**src/rtl/fft_sdf_ctrl.sv**
```systemverilog
// -----------------------------------------------------------------------------
// fft_sdf_ctrl
// Sequencing controller for a radix-2 single-path delay-feedback FFT pipeline
// of LOG2N cascaded butterfly/delay-line stages.
//
// It counts accepted samples, produces the common stage enable, the per-stage
// butterfly mode and twiddle ROM address, tracks pipeline fill, flags valid
// outputs with their index, and drains the last frame by feeding zeros.
//
// Optional build macro:
//   FFT_CTRL_BITREV_EN  defined   : o_out_idx is the natural frequency bin
//                                   (bit-reversed output stream position)
//                       undefined : o_out_idx is the stream position itself
//
// Ports:
//   clk          in   clock
//   rst_n        in   asynchronous active-low reset
//   i_in_valid   in   upstream sample present
//   o_in_ready   out  sample accepted when i_in_valid & o_in_ready
//   i_flush      in   request to drain the pipeline at a frame boundary
//   o_feed_zero  out  datapath input mux selects zero while draining
//   o_stage_en   out  enable for all stage registers / delay lines
//   o_bf_sel     out  [LOG2N] bit s: stage s butterfly mode (1 = compute)
//   o_tw_addr    out  [LOG2N*(LOG2N-1)] stage s twiddle index at
//                     [s*(LOG2N-1) +: LOG2N-1]
//   o_out_valid  out  pipeline output sample valid this cycle
//   o_out_idx    out  [LOG2N] index of the current output sample
//   o_busy       out  controller not idle
//
// State table:
//   state   | meaning
//   --------+---------------------------------------------------------------
//   S_IDLE  | no frame in progress, waiting for the first sample
//   S_FILL  | pipeline filling, no valid outputs yet
//   S_RUN   | pipeline full, one output per accepted input
//   S_FLUSH | draining the last frame, zeros injected every cycle
// -----------------------------------------------------------------------------
module fft_sdf_ctrl #(
    parameter int N     = 32,
    parameter int LOG2N = 5
) (
    input  logic                         clk,
    input  logic                         rst_n,
    input  logic                         i_in_valid,
    output logic                         o_in_ready,
    input  logic                         i_flush,
    output logic                         o_feed_zero,
    output logic                         o_stage_en,
    output logic [LOG2N-1:0]             o_bf_sel,
    output logic [LOG2N*(LOG2N-1)-1:0]   o_tw_addr,
    output logic                         o_out_valid,
    output logic [LOG2N-1:0]             o_out_idx,
    output logic                         o_busy
);

    localparam int              W          = LOG2N - 1;
    localparam logic [LOG2N-1:0] C_LAST    = LOG2N'(N - 1);
    localparam logic [LOG2N-1:0] C_PRELAST = LOG2N'(N - 2);
    localparam logic [LOG2N-1:0] C_ONE     = LOG2N'(1);

    typedef enum logic [1:0] {
        S_IDLE  = 2'd0,
        S_FILL  = 2'd1,
        S_RUN   = 2'd2,
        S_FLUSH = 2'd3
    } state_t;

    state_t           r_state;
    state_t           w_state_nxt;
    logic [LOG2N-1:0] r_cnt;
    logic [LOG2N-1:0] w_cnt_nxt;
    logic [LOG2N-1:0] r_fill_cnt;
    logic [LOG2N-1:0] w_fill_cnt_nxt;
    logic [LOG2N-1:0] r_flush_cnt;
    logic [LOG2N-1:0] w_flush_cnt_nxt;

    logic             w_flush_take;
    logic             w_in_ready;
    logic             w_advance;
    logic             w_full;
    logic [LOG2N-1:0] w_bf_sel;
    logic [LOG2N-1:0] w_out_pos;
    logic [LOG2N-1:0] w_idx;

    // Offset of stage s in the frame: each earlier stage j delays by N>>(j+1).
    function automatic int stage_ofs(input int s);
        int p;
        p = 0;
        for (int j = 0; j < s; j++) begin
            p = p + (N >> (j + 1));
        end
        return p;
    endfunction

    // A flush only takes effect on a frame boundary; the sample offered in
    // that cycle is refused so the new frame does not start.
    assign w_flush_take = (r_state == S_RUN) && i_flush && (r_cnt == '0);
    assign w_in_ready   = (r_state != S_FLUSH) && !w_flush_take;
    assign w_advance    = (i_in_valid && w_in_ready) || (r_state == S_FLUSH);
    assign w_full       = (r_fill_cnt == C_LAST);

    always_ff @(posedge clk or negedge rst_n) begin
        if (!rst_n) begin
            r_state     <= S_IDLE;
            r_cnt       <= '0;
            r_fill_cnt  <= '0;
            r_flush_cnt <= '0;
        end else begin
            r_state     <= w_state_nxt;
            r_cnt       <= w_cnt_nxt;
            r_fill_cnt  <= w_fill_cnt_nxt;
            r_flush_cnt <= w_flush_cnt_nxt;
        end
    end

    always_comb begin
        w_state_nxt     = r_state;
        w_cnt_nxt       = r_cnt;
        w_fill_cnt_nxt  = r_fill_cnt;
        w_flush_cnt_nxt = r_flush_cnt;

        case (r_state)
            S_IDLE: begin
                if (w_advance) begin
                    w_state_nxt    = S_FILL;
                    w_cnt_nxt      = C_ONE;
                    w_fill_cnt_nxt = C_ONE;
                end
            end
            S_FILL: begin
                if (w_advance) begin
                    w_cnt_nxt      = r_cnt + C_ONE;
                    w_fill_cnt_nxt = r_fill_cnt + C_ONE;
                    if (r_fill_cnt == C_PRELAST) begin
                        w_state_nxt = S_RUN;
                    end
                end
            end
            S_RUN: begin
                if (w_flush_take) begin
                    w_state_nxt     = S_FLUSH;
                    w_flush_cnt_nxt = '0;
                end else if (w_advance) begin
                    w_cnt_nxt = r_cnt + C_ONE;
                end
            end
            S_FLUSH: begin
                // N-1 zero advances push the last frame's outputs out.
                if (r_flush_cnt == C_PRELAST) begin
                    w_state_nxt     = S_IDLE;
                    w_cnt_nxt       = '0;
                    w_fill_cnt_nxt  = '0;
                    w_flush_cnt_nxt = '0;
                end else begin
                    w_cnt_nxt       = r_cnt + C_ONE;
                    w_flush_cnt_nxt = r_flush_cnt + C_ONE;
                end
            end
            default: begin
                w_state_nxt = S_IDLE;
            end
        endcase
    end

    // Per-stage local count ls = (cnt - P_s) mod N. Only the bits at and
    // below the butterfly-select bit matter, so ls is kept that narrow.
    for (genvar s = 0; s < LOG2N; s++) begin : g_stage
        localparam logic [LOG2N-1:0] P_S = LOG2N'(stage_ofs(s));
        logic [LOG2N-1-s:0] w_ls;

        assign w_ls        = r_cnt[LOG2N-1-s:0] - P_S[LOG2N-1-s:0];
        assign w_bf_sel[s] = w_ls[LOG2N-1-s];

        if (s < LOG2N - 1) begin : g_tw
            assign o_tw_addr[s*W +: W] = w_bf_sel[s] ? '0
                                       : (W'(w_ls[LOG2N-2-s:0]) << s);
        end else begin : g_tw_last
            // The final stage only uses the trivial twiddle.
            assign o_tw_addr[s*W +: W] = '0;
        end
    end

    assign w_out_pos = r_cnt + C_ONE;

`ifdef FFT_CTRL_BITREV_EN
    for (genvar i = 0; i < LOG2N; i++) begin : g_rev
        assign w_idx[i] = w_out_pos[LOG2N-1-i];
    end
`else
    assign w_idx = w_out_pos;
`endif

    assign o_in_ready  = w_in_ready;
    assign o_stage_en  = w_advance;
    assign o_feed_zero = (r_state == S_FLUSH);
    assign o_bf_sel    = w_bf_sel;
    assign o_out_valid = w_advance && w_full;
    // Index is parked at 0 until the pipeline is full so idle/reset show 0;
    // once full it follows cnt and therefore holds through stalls.
    assign o_out_idx   = w_full ? w_idx : '0;
    assign o_busy      = (r_state != S_IDLE);

endmodule

```
**config.mk**
```make
export PLATFORM = asap7
export DESIGN_NAME = fft_sdf_ctrl
export DESIGN_NICKNAME = d
export VERILOG_FILES = /design/src/rtl/fft_sdf_ctrl.sv
export SDC_FILE = /design/constraint.sdc
export NUM_CORES = 1
export LEC_CHECK = 0
export ABC_AREA = 1
export BUFFER_PORTS_ARGS = -buffer_cell BUFx2_ASAP7_75t_R
export CAP_MARGIN = 20
export CORE_MARGIN = 2.5
export CORE_UTILIZATION = 55
export CORNER = WC
export DETAILED_ROUTE_END_ITERATION = 8
export PLACE_DENSITY = 0.82
export SETUP_SLACK_MARGIN = 15.0
export SYNTH_ARGS = -nofsm -noshare
export SYNTH_HDL_FRONTEND = slang
export SYNTH_SLANG_ARGS = --single-unit
```
**constraint.sdc**
```tcl
# times in ps, capacitances in fF
create_clock -name clk -period 1090 [get_ports clk]
set_input_delay 218 -clock clk [delete_from_list [all_inputs] [get_ports clk]]
set_output_delay 218 -clock clk [all_outputs]
set_load 2 [all_outputs]
```
**asap7_excerpts/config.mk**
```make
# Some lines of asap7/config.mk
# A value set with ?= is a default, which the design's own settings replace.
export DONT_USE_CELLS          = *x1p*_ASAP7* *xp*_ASAP7*
export DONT_USE_CELLS          += SDF* ICG*
export PLACE_DENSITY ?= 0.60
export MIN_ROUTING_LAYER       ?= M2
export MIN_CLK_ROUTING_LAYER   ?= M4
export MAX_ROUTING_LAYER       ?= M7
```
**asap7_excerpts/tech.lef**
```lef
# Some lines of asap7/lef/asap7_tech_1x_201209.lef
LAYER M1
  TYPE ROUTING ;
  DIRECTION VERTICAL ;
  PITCH 0.036 ;
  WIDTH 0.018 ;
END M1
LAYER M2
  TYPE ROUTING ;
  DIRECTION HORIZONTAL ;
  WIDTH 0.018 ;
  PITCH 0.045 0.036 ;
END M2
LAYER M3
  TYPE ROUTING ;
  DIRECTION VERTICAL ;
  PITCH 0.036 ;
  WIDTH 0.018 ;
END M3
LAYER M4
  TYPE ROUTING ;
  DIRECTION HORIZONTAL ;
  PITCH 0.048 ;
  WIDTH 0.024 ;
END M4
LAYER M5
  TYPE ROUTING ;
  DIRECTION VERTICAL ;
  PITCH 0.048 ;
  WIDTH 0.024 ;
END M5
LAYER M6
  TYPE ROUTING ;
  DIRECTION HORIZONTAL ;
  PITCH 0.064 ;
  WIDTH 0.032 ;
END M6
LAYER M7
  TYPE ROUTING ;
  DIRECTION VERTICAL ;
  PITCH 0.064 ;
  WIDTH 0.032 ;
  TYPE ROUTING ;
  DIRECTION VERTICAL ;
END M7
# Some lines of asap7/lef/asap7sc7p5t_28_R_1x_220121a.lef
SITE asap7sc7p5t
  CLASS CORE ;
  SIZE 0.054 BY 0.270 ;
END asap7sc7p5t
```
**asap7_excerpts/setRC.tcl**
```tcl
# Some lines of asap7/setRC.tcl
# Resistance in kohm and capacitance in fF, per um of wire. Final timing uses extracted values instead.
set_layer_rc -layer M2 -resistance 4.62311E-02 -capacitance 1.84542E-01
set_layer_rc -layer M3 -resistance 3.63251E-02 -capacitance 1.53955E-01
set_layer_rc -layer M4 -resistance 2.03083E-02 -capacitance 1.89434E-01
set_layer_rc -layer M5 -resistance 1.93005E-02 -capacitance 1.71593E-01
set_layer_rc -layer M6 -resistance 1.18619E-02 -capacitance 1.76146E-01
set_layer_rc -layer M7 -resistance 1.25311E-02 -capacitance 1.47030E-01
set_wire_rc -signal -resistance 3.23151E-02 -capacitance 1.73323E-01
set_wire_rc -clock -resistance 5.13971E-02 -capacitance 1.44549E-01
```
**asap7_excerpts/cells.lib**
```liberty
/* Excerpt of the cell library that the flow read, with its values unchanged. It holds, for a
   selection of cell families, the type with the most instances after synthesis (run 1). It also
   covers part of the worst setup path after layout (run 1). Some of that path's arcs have their
   delay table, in full. All files have the units and conditions of the first. Other cells,
   attributes and tables are omitted. */
/* asap7/lib/NLDM/asap7sc7p5t_INVBUF_RVT_SS_nldm_220122.lib.gz */
library (asap7sc7p5t_INVBUF_RVT_SS_nldm_211120) {
  delay_model : table_lookup;
  capacitive_load_unit (1,ff);
  leakage_power_unit : "1pW";
  time_unit : "1ps";
  voltage_unit : "1V";
  input_threshold_pct_fall : 50;
  input_threshold_pct_rise : 50;
  nom_temperature : 100;
  nom_voltage : 0.63;
  output_threshold_pct_fall : 50;
  output_threshold_pct_rise : 50;
  slew_lower_threshold_pct_fall : 10;
  slew_lower_threshold_pct_rise : 10;
  slew_upper_threshold_pct_fall : 90;
  slew_upper_threshold_pct_rise : 90;
  operating_conditions (PVT_0P63V_100C) {
    process : 1;
    temperature : 100;
    voltage : 0.63;
  }
  lu_table_template (delay_template_7x7_x1) {
    variable_1 : input_net_transition;
    variable_2 : total_output_net_capacitance;
  }
  cell (BUFx2_ASAP7_75t_R) {
    area : 0.0729;
    pin (Y) {
      direction : output;
      function : "A";
      max_capacitance : 92.16;
      timing () {
        related_pin : "A";
        timing_sense : positive_unate;
        timing_type : combinational;
        cell_rise (delay_template_7x7_x1) {
          index_1 ("5, 10, 20, 40, 80, 160, 320");
          index_2 ("1.44, 2.88, 5.76, 11.52, 23.04, 46.08, 92.16");
          values ( \
            "24.4071, 29.7048, 39.3654, 58.0474, 95.0163, 168.819, 316.285", \
            "26.3042, 31.6256, 41.1868, 59.9505, 96.839, 170.67, 318.201", \
            "29.897, 35.1704, 44.8399, 63.53, 100.531, 174.337, 321.807", \
            "36.702, 41.9959, 51.6744, 70.2806, 107.291, 181.112, 328.579", \
            "46.8935, 52.3365, 62.1418, 80.8792, 117.768, 191.583, 339.081", \
            "60.9308, 66.7068, 76.5867, 95.437, 132.318, 205.994, 353.48", \
            "79.8397, 86.3696, 96.8407, 115.442, 152.355, 226.391, 373.977" \
          );
        }
      }
    }
    pin (A) {
      direction : input;
      capacitance : 0.5065;
    }
  }
  cell (INVx1_ASAP7_75t_R) {
    area : 0.04374;
    leakage_power () {
      value : 707.158;
    }
    pin (Y) {
      direction : output;
      function : "!A";
      max_capacitance : 46.08;
    }
    pin (A) {
      direction : input;
      capacitance : 0.578766;
    }
  }
}
/* asap7/lib/NLDM/asap7sc7p5t_SIMPLE_RVT_SS_nldm_211120.lib.gz */
library (asap7sc7p5t_SIMPLE_RVT_SS_nldm_211120) {
  lu_table_template (delay_template_7x7_x1) {
    variable_1 : input_net_transition;
    variable_2 : total_output_net_capacitance;
  }
  cell (NAND2x1_ASAP7_75t_R) {
    area : 0.08748;
    leakage_power () {
      value : 1019.9;
    }
    pin (Y) {
      direction : output;
      function : "(!A) + (!B)";
      max_capacitance : 46.08;
    }
    pin (A) {
      direction : input;
      capacitance : 0.924899;
    }
    pin (B) {
      direction : input;
      capacitance : 0.924444;
    }
  }
  cell (NOR2x1_ASAP7_75t_R) {
    area : 0.08748;
    leakage_power () {
      value : 1352.53;
    }
    pin (Y) {
      direction : output;
      function : "(!A * !B)";
      max_capacitance : 46.08;
    }
    pin (A) {
      direction : input;
      capacitance : 0.940205;
    }
    pin (B) {
      direction : input;
      capacitance : 0.955654;
    }
  }
  cell (NOR2x2_ASAP7_75t_R) {
    area : 0.1458;
    pin (Y) {
      direction : output;
      function : "(!A * !B)";
      max_capacitance : 92.16;
      timing () {
        related_pin : "B";
        timing_sense : negative_unate;
        timing_type : combinational;
        cell_fall (delay_template_7x7_x1) {
          index_1 ("5, 10, 20, 40, 80, 160, 320");
          index_2 ("1.44, 2.88, 5.76, 11.52, 23.04, 46.08, 92.16");
          values ( \
            "10.3059, 13.9895, 21.1008, 35.1225, 63.0514, 118.84, 230.519", \
            "12.0117, 15.7406, 22.9417, 36.9486, 64.8714, 120.69, 232.24", \
            "15.6109, 19.4243, 26.5561, 40.7421, 68.6444, 124.404, 235.833", \
            "20.764, 25.9905, 34.0992, 48.1849, 76.2921, 132.044, 243.336", \
            "28.0662, 35.3628, 46.5631, 63.4651, 91.5749, 147.092, 258.34", \
            "38.5984, 48.7032, 64.3616, 87.7314, 122.444, 178.716, 288.761", \
            "54.1154, 67.5355, 89.3344, 121.215, 169.709, 239.811, 352.845" \
          );
        }
      }
    }
    pin (A) {
      direction : input;
      capacitance : 1.81013;
    }
    pin (B) {
      direction : input;
      capacitance : 1.92722;
    }
  }
}
```
# After elaboration in Yosys (flattened, before gate mapping)
# Cells that the tools add are included.
# classes
add_sub_neg	3
n_reduce_logical	16
muxes	22
n_eq_ne	13
# op_table
op	count
$mux W5	9
$pmux W5 S4	1
$mux W4	4
$add A5 B1 Y5 const B	3
$eq A5 B5 Y1 const B	3
$pmux W5 S3	1
$ne A2 B2 Y1 const B	6
$mux W2	5
$pmux W5 S2	1
$pmux W2 S4	1
$logic_and A1 B1 Y1	5
$logic_not A5 Y1	1
$reduce_and A5 Y1	1
$eq A2 B2 Y1 const B	2
$reduce_and A2 Y1	2
$reduce_and A4 Y1	1
$reduce_bool A2 Y1	2
$reduce_bool A3 Y1	1
$eq A2 B1 Y1 const B	1
$logic_not A2 Y1	1
$ne A2 B1 Y1 const B	1
$logic_not A1 Y1	1
$logic_or A1 B1 Y1	1
# totals
output_inout_bits	35
register_bits	17
in_bits	4
wordCells	58

# Longest topological paths before layout
# Gate-level depths: netlist (run 1).
# logic_depth
word_depth	10
depth_mapped	7
ltp_nobuf	7

# Worst setup path before layout (run 1)
# Ideal clock, no wire load.
# synth_timing
path_type	input to output
from	in i_flush
to	out o_stage_en
slack_ps	480.3
t_required_ps	872.0
stages	5
arrival_ps	391.7
cell_sequence	NAND2x1 NOR2x1 AOI21x1 NOR2x2 INVx1
# synth_between
elab_chain_cells	6
# synth_rtl
element	line	source
from (decl)	46	input logic i_flush,
$logic_and A1 B1 Y1 (2 in a row)	97	assign w_flush_take = (r_state == S_RUN) && i_flush && (r_cnt == '0);
$logic_not A1 Y1	98	assign w_in_ready = (r_state != S_FLUSH) && !w_flush_take;
$logic_and A1 B1 Y1	98	
$logic_and A1 B1 Y1	99	assign w_advance = (i_in_valid && w_in_ready) || (r_state == S_FLUSH);
$logic_or A1 B1 Y1	99	
to (decl)	48	output logic o_stage_en,
# No other way between the ends.

# Final worst setup path (run 1)
# layout_timing
from	reg r_state[0]
to	out o_out_valid
# layout_between
elab_chain_cells	8
# layout_rtl
element	line	source
from (decl)	68	state_t r_state;
from (signal assigned)	109	r_state <= w_state_nxt;
$eq A2 B2 Y1	97	
$logic_and A1 B1 Y1 (2 in a row)	97	
$logic_not A1 Y1	98	
$logic_and A1 B1 Y1	98	
$logic_and A1 B1 Y1	99	
$logic_or A1 B1 Y1 (*)	99	
$logic_and A1 B1 Y1 (*)	197	assign o_out_valid = w_advance && w_full;
to (decl)	51	output logic o_out_valid,
# Mark *: on every way between the ends. The rest lies on a longest branch, timed or not.

# Cells and area after synthesis (run 1), for the excerpt's cell types
# synth_cell_usage
lib_cell	count	area_um2
NOR2x1	29	2.537
NAND2x1	25	2.187
INVx1	25	1.094
BUFx2	13	0.948
NOR2x2	3	0.437
types not in the excerpt (23)	86	14.711
total	181	21.914

# Worst setup path after layout (run 1), arc by arc
# With extracted wires. A load is pins plus wire; the timer also models wire resistance, so a delay can differ from the table's value at that load.
# layout_launch
path_type	register to output
launch_clock_arrival_ps	66.9
# layout_arcs
lib_cell	pins	edges	input_wire_delay_ps	input_transition_ps	output_load_fF	cell_delay_ps	out_arrival_ps
DFFASRHQNx1	CLK to QN	rise to fall	0.0	49.2	7.56	149.1	216.0
NAND2x2	A to Y	fall to rise	1.2	107.9	10.02	78.8	296.0
NOR2x2	B to Y	rise to fall	1.2	102.1	1.63	32.0	329.3
AOI21x1	A2 to Y	fall to rise	0.1	31.6	4.12	43.4	372.8
NOR2x2	B to Y	rise to fall	0.2	70.7	10.21	55.8	428.8
NOR2x1	B to Y	fall to rise	1.0	73.8	0.57	23.0	452.7
BUFx2	A to Y	rise to rise	0.0	30.1	2.32	36.4	489.2
# layout_capture
arrival_ps	489.5
t_required_ps	872.0
slack_ps	382.5

==> results.yml, run 1 <==
critical_path:
  cp_slowest_cell: "DFFASRHQNx1"
  path_buf_inv: 1
  max_stage_delay_ps: 149
  path_cells: "NAND2x2 > NOR2x2 > AOI21x1 > NOR2x2 > NOR2x1 > BUFx2"
  r2r-start: "r_state[0]"
  ff2ff_path_depth: 5
  cpMostUsedCell: "NOR2x2"
  end_kind: "output port"
  crit_fanout: 10
  cp.required_ps: 872
  crit_type: "reg2out"
  cpLargestDelayFamily: "simple AND/OR/NAND/NOR gates"
  cp-start-kind: "register"
  cp.depth: 6
  crit_start: "r_state[0]"
  arrival_ps: 489
clock_tree:
  cts_resized: 0
  cts_tree: "done"
  clock_latency_ps: 67
  numCtsBuffers: 3
  cts_root_buf: "BUFx2"
  hold_buffers: 0
  cts_sinks: 17
  h-tree-depth: 1
  cts_max_path_buffers: 2
  cts_setup_buffers: 0
  path_clk_slew_ps: 49
drt:
  postRouteAntennaNets: 0
  viasPerCell: 5.598
  via_count: 1489
  drt-initial-drc-count: 9
  firstDrtPassIters: 2
  wl_per_cell_um: 1.511
  route.detailed.drc: 0
  drt_wl_total_um: 402
finish:
  diodes: 0
  drive_gt1_share_pct: 25.23
  fin_area_um2: 25.49
  nets: 227
  area_growth_pct: 16.30
  fillCellCount: 234
yosys:
  ys_seq_elements: 17
  yosys_warnings: 1
  synthCells: 181
  synth_xor_area_share_pct: 5.123
  synthFlopType: "DFFASRHQNx1"
  postSynthAreaPerCell_um2: 0.1211
  synth_top_cell_by_area: "DFFASRHQNx1"
  synth_compound_area_share_pct: 15.57
  async_reset_ff_share_pct: 100.0
  synth_comb_area_leader: "simple AND/OR/NAND/NOR gates"
  netlist_area_um2: 21.91
  synth.top_cell.area_share_pct: 29.41
  synth-simple-area-share_pct: 37.59
  synth_cell_types: 28
  ys_top_cells_by_area: "DFFASRHQNx1 (29%), NOR2x1 (12%), NAND2x1 (10%)"
  yosysSeqAreaShare_pct: 29.41
  synth_fa_ha_area_share_pct: 0
floorplanning:
  ios: 39
  die-width_um: 11.31
  coreArea_um2: 37.21
  die_area_um2: 128.0
  start_util_pct: 58.90
  die_h_um: 11.31
  num_rows: 22
sta:
  relSlewSlack_pct: 46.44
  hold_violations: 0
  worstMarginPinSlew_ps: 171.4
  fin_ws_ps: 382.5
  min_period_ps: 707.5
  setup_violations: 0
  grt_setup_unrepaired: "false"
  drv_slew: 0
  period_share_pct: 64.91
  fmax_mhz: 1413
  fin_setup_tns_ps: 0
  fin_skew_ps: 6.096
placed_design:
  port_buffers: 28
  dpl.hpwl_um: 343.4
  gp_congestion: 0.4917
  dpl_cell_area_um2: 25.06
  dpl_worst_slack_ps: 413.9
grt:
  grt_first_pass_wirelength_um: 651
  grtUsagem3_pct: 7.518
  overflow: 0
  grt_pass1_vias: 1375
  m2_usage_pct: 8.761
  grt_max_degree: 18
  m4_usage_pct: 1.596
  track_usage_pct: 3.939
  top_usage_layer: "M2"
run:
  max_cap_viol_count: 0
power:
  ir_drop_mv: 1.685
  power_density_mw_per_mm2: 4118
  leakagePower_nw: 245.7
run_status:
  outcome: "completed"
min_path:
  holdPathStages: 2
  hp-class: "reg2reg"
  hp-start: "r_flush_cnt[3]"
## placed cells by master, fill, tap and decap left out, drive strengths merged, types with 5 or more instances in the layout
| master | n |
|---|---|
| BUF | 32 |
| NOR2 | 32 |
| INV | 29 |
| NAND2 | 27 |
| DFFASRHQN | 17 |
| TIEHI | 17 |
| AOI21 | 10 |
| AO21 | 10 |
| TIELO | 10 |
| NAND3 | 10 |
| OAI21 | 7 |
| XOR2 | 5 |
## cell type report
cell class	count	area, µm²	area share [%]
clock buffers	4	0.4228	1.659
multi-input cells	117	12.77	50.11
repair buffers	28	2.041	8.009
inverters	29	1.341	5.263
well taps	44	1.283	5.034
tie cells	27	1.181	4.634
flip-flops and latches	17	6.444	25.29
## Yosys cell counts, types with 3 or more instances
cell type	number
BUFx2	13
NAND2x1	25
INVx2	3
AO21x1	10
AND2x2	3
NOR2x2	3
XOR2x2	5
OAI21x1	7
DFFASRHQNx1	17
NAND3x1	9
INVx1	25
AOI21x1	10
NOR2x1	29
## state kept, by name, summed over array words and instances, names as in the netlist
signal and count:
r_cnt 5, r_fill_cnt 5, r_flush_cnt 5, r_state 2
## stage by stage
| stage | std cells | total power (W) | utilization (%) | hold WS [ps] |
|---|---|---|---|---|
| after floorplan | 206 | 0.00008592 | - | 112.1 |
| after global placement | 262 | 0.00009600 | 67.36 | 115.8 |
| after global routing | 266 | 0.0001102 | 68.50 | 122.6 |
| after CTS | 266 | 0.0001062 | 68.50 | 116.2 |
| final | 266 | 0.0001050 | 68.50 | 115.0 |
| after detailed placement | 262 | 0.00009640 | 67.36 | 117.4 |
## worst register-to-register path, stage by stage, from the launching register on
cell	delay, ps
DFFASRHQNx1	149
NOR2x2	60
OAI21x1	82
NAND3x2	67
NAND2x1	25
NAND2x1	20
## power by group
part | total [W] | switching (W) | internal, W
logic | 0.0000665 | 0.0000393 | 0.0000270
clock network | 0.00000994 | 0.00000471 | 0.00000522
registers | 0.0000285 | 0.00000976 | 0.0000187
## path summary, 6_finish.rpt
check / to / slack, ps
worst min register to register: r_flush_cnt[3] / 115
worst max-delay path: o_out_valid / 383
worst min-delay path: r_flush_cnt[3] / 115
max in group asynchronous: r_cnt[2] / 901
worst max register to register: r_fill_cnt[4] / 658
min in group asynchronous: r_fill_cnt[0] / 154
## logic make-up after synthesis
kind of cell | after synthesis
AOI/OAI and AO/OA | 31
xor gates and xnor gates | 7
DFF | 17
and+or+nand+nor | 79
buffers and inverters | 45
other | 2
## per-layer routing
layer	up-vias	wire [µm]
M2	797	168
M4	22	35
M1	601	-
M7	-	0
M5	0	15
M6	0	0
M3	69	183
No activity file was read; power rests on OpenSTA's default activity.
==> run 2: changes to the inputs <==
- CORE_UTILIZATION: 55 -> 50
- PLACE_DENSITY: 0.82 -> 0.78
- clock period: 1090 -> 590 ps (I/O delays scaled with it)
==> results.yml, run 2 (synthesis gave the netlist of run 1 again) <==
critical_path:
  arrival_ps: 411
  crit_fanout: 5
  r2r_end: "r_fill_cnt[3]"
  path_buf_inv: 1
  path_cells: "NAND2x1 > NOR2x1 > AOI21x1 > NOR2x2 > NOR2x1 > BUFx2"
  crit_type: "reg2out"
  cp.required_ps: 472
  cpMostUsedCell: "NOR2x1"
  cp_slowest_cell: "DFFASRHQNx1"
  cpLargestDelayFamily: "flip-flops"
  ff2ff_path_depth: 6
  reg2reg_slack_ps: 160
  end_kind: "output port"
  max_stage_delay_ps: 140
  crit_start: "r_cnt[2]"
  cp-start-kind: "register"
  critical_path.endpoint: "o_out_valid"
  cp.depth: 6
  r2r-start: "r_state[0]"
clock_tree:
  cts_max_path_buffers: 2
  cts_sinks: 17
  cts_tree: "done"
  h-tree-depth: 1
  path_clk_slew_ps: 47
  cts_root_buf: "BUFx2"
  clock_latency_ps: 66
  cts_resized: 0
  numCtsBuffers: 3
run:
  max_cap_viol_count: 0
placed_design:
  dpl.hpwl_um: 359
  port_buffers: 28
  dpl_worst_slack_ps: 81.08
  gp_congestion: 0.4896
finish:
  layout_commonest_cell: "BUFx2"
  seqCellArea_um2: 6.444
  multi_input_area_um2: 12.77
  fillCellCount: 253
  area_growth_pct: 19.89
  diodes: 0
  largestRegisters: "r_cnt: 5 flops, r_fill_cnt: 5 flops, r_flush_cnt: 5 flops"
  nets: 237
  drive_gt1_share_pct: 28.45
  mostFrequentLayoutCells: "BUFx2 (41), NOR2x1 (29), INVx1 (25), NAND2x1 (25)"
floorplanning:
  die_area_um2: 135.0
  coreArea_um2: 40.58
  start_util_pct: 54.01
  die-width_um: 11.62
  num_rows: 23
  die_h_um: 11.62
  ios: 39
grt:
  grt_first_pass_wirelength_um: 681
  overflow: 0
  grt_max_degree: 18
  track_usage_pct: 3.842
  grt_pass1_vias: 1348
power:
  leakagePower_nw: 255.7
  ir_drop_mv: 2.226
  power.total_w: 0.0002015
  power_density_mw_per_mm2: 7669
drt:
  wl_per_cell_um: 1.543
  drt-initial-drc-count: 42
  route.detailed.drc: 0
  drt_wl_total_um: 429
  viasPerCell: 5.554
  via_count: 1544
  postRouteAntennaNets: 0
  firstDrtPassIters: 2
sta:
  fin_skew_ps: 5.601
  holdWs_ps: 57.21
  min_period_ps: 529.1
  drv_slew: 0
  fmax_mhz: 1890
  grt_setup_unrepaired: "false"
  fin_setup_tns_ps: 0
  period_share_pct: 89.68
  fin_ws_ps: 60.87
  worstMarginPinSlew_ps: 170.1
  setup_violations: 0
  hold_violations: 0
  relSlewSlack_pct: 46.84
min_path:
  hp-class: "in2async"
run_status:
  outcome: "completed"
## run 2: cell count changes in the layout (fill, tap and decap cells not counted), sizes merged
cell,previous run,this run
BUF,32,42
## run 2: area by class of cell
cell class              instances  share of cell area (%)
repair buffers                 38                   10.54
flip-flops and latches         17                   24.53
multi-input cells             117                   48.61
well taps                      46                   5.105
inverters                      29                   5.105
tie cells                      27                   4.495
clock buffers                   4                   1.609
## run 2: per-stage QoR
step | util, % | cells | cell area (µm²)
finish | 64.75 | 278 | 26.27
CTS | 63.67 | 272 | 25.84
global placement | 62.45 | 267 | 25.34
global route | 64.75 | 278 | 26.27
detailed placement | 62.45 | 267 | 25.34
floorplan | - | 206 | 23.01
## run 2: report_power, final
| part | switching, W | total (W) | internal, W |
|---|---|---|---|
| logic | 0.0000815 | 0.000137 | 0.0000549 |
| clock network | 0.00000848 | 0.0000181 | 0.00000964 |
| registers | 0.0000121 | 0.0000467 | 0.0000346 |
## run 2: worst min-delay path by stage
stage,cells past startpoint,endpoint,slack [ps]
global route,1,r_state[1],56
CTS,1,r_state[0],56
global placement,2,r_flush_cnt[3],116
floorplan,0,r_cnt[0],90
detailed placement,2,r_flush_cnt[3],116
finish,1,r_state[0],57
## run 2: per-layer routing
metal / wire length [µm] / track usage (%) / share of wire, % / vias up
M5: 22 / 1.440 / 5.1 / 0
M3: 187 / 6.661 / 44 / 85
M4: 38 / 1.470 / 8.9 / 21
M6: 0 / 0 / 0 / 0
M1: - / - / - / 621
M7: 0 / 0 / 0 / -
M2: 181 / 9.219 / 42 / 817
## run 2: timing repair
action,in CTS,in global routing
hold buffers,0,0
hold endpoints to repair,0,0
setup endpoints to repair,2,2
setup buffers,1,6
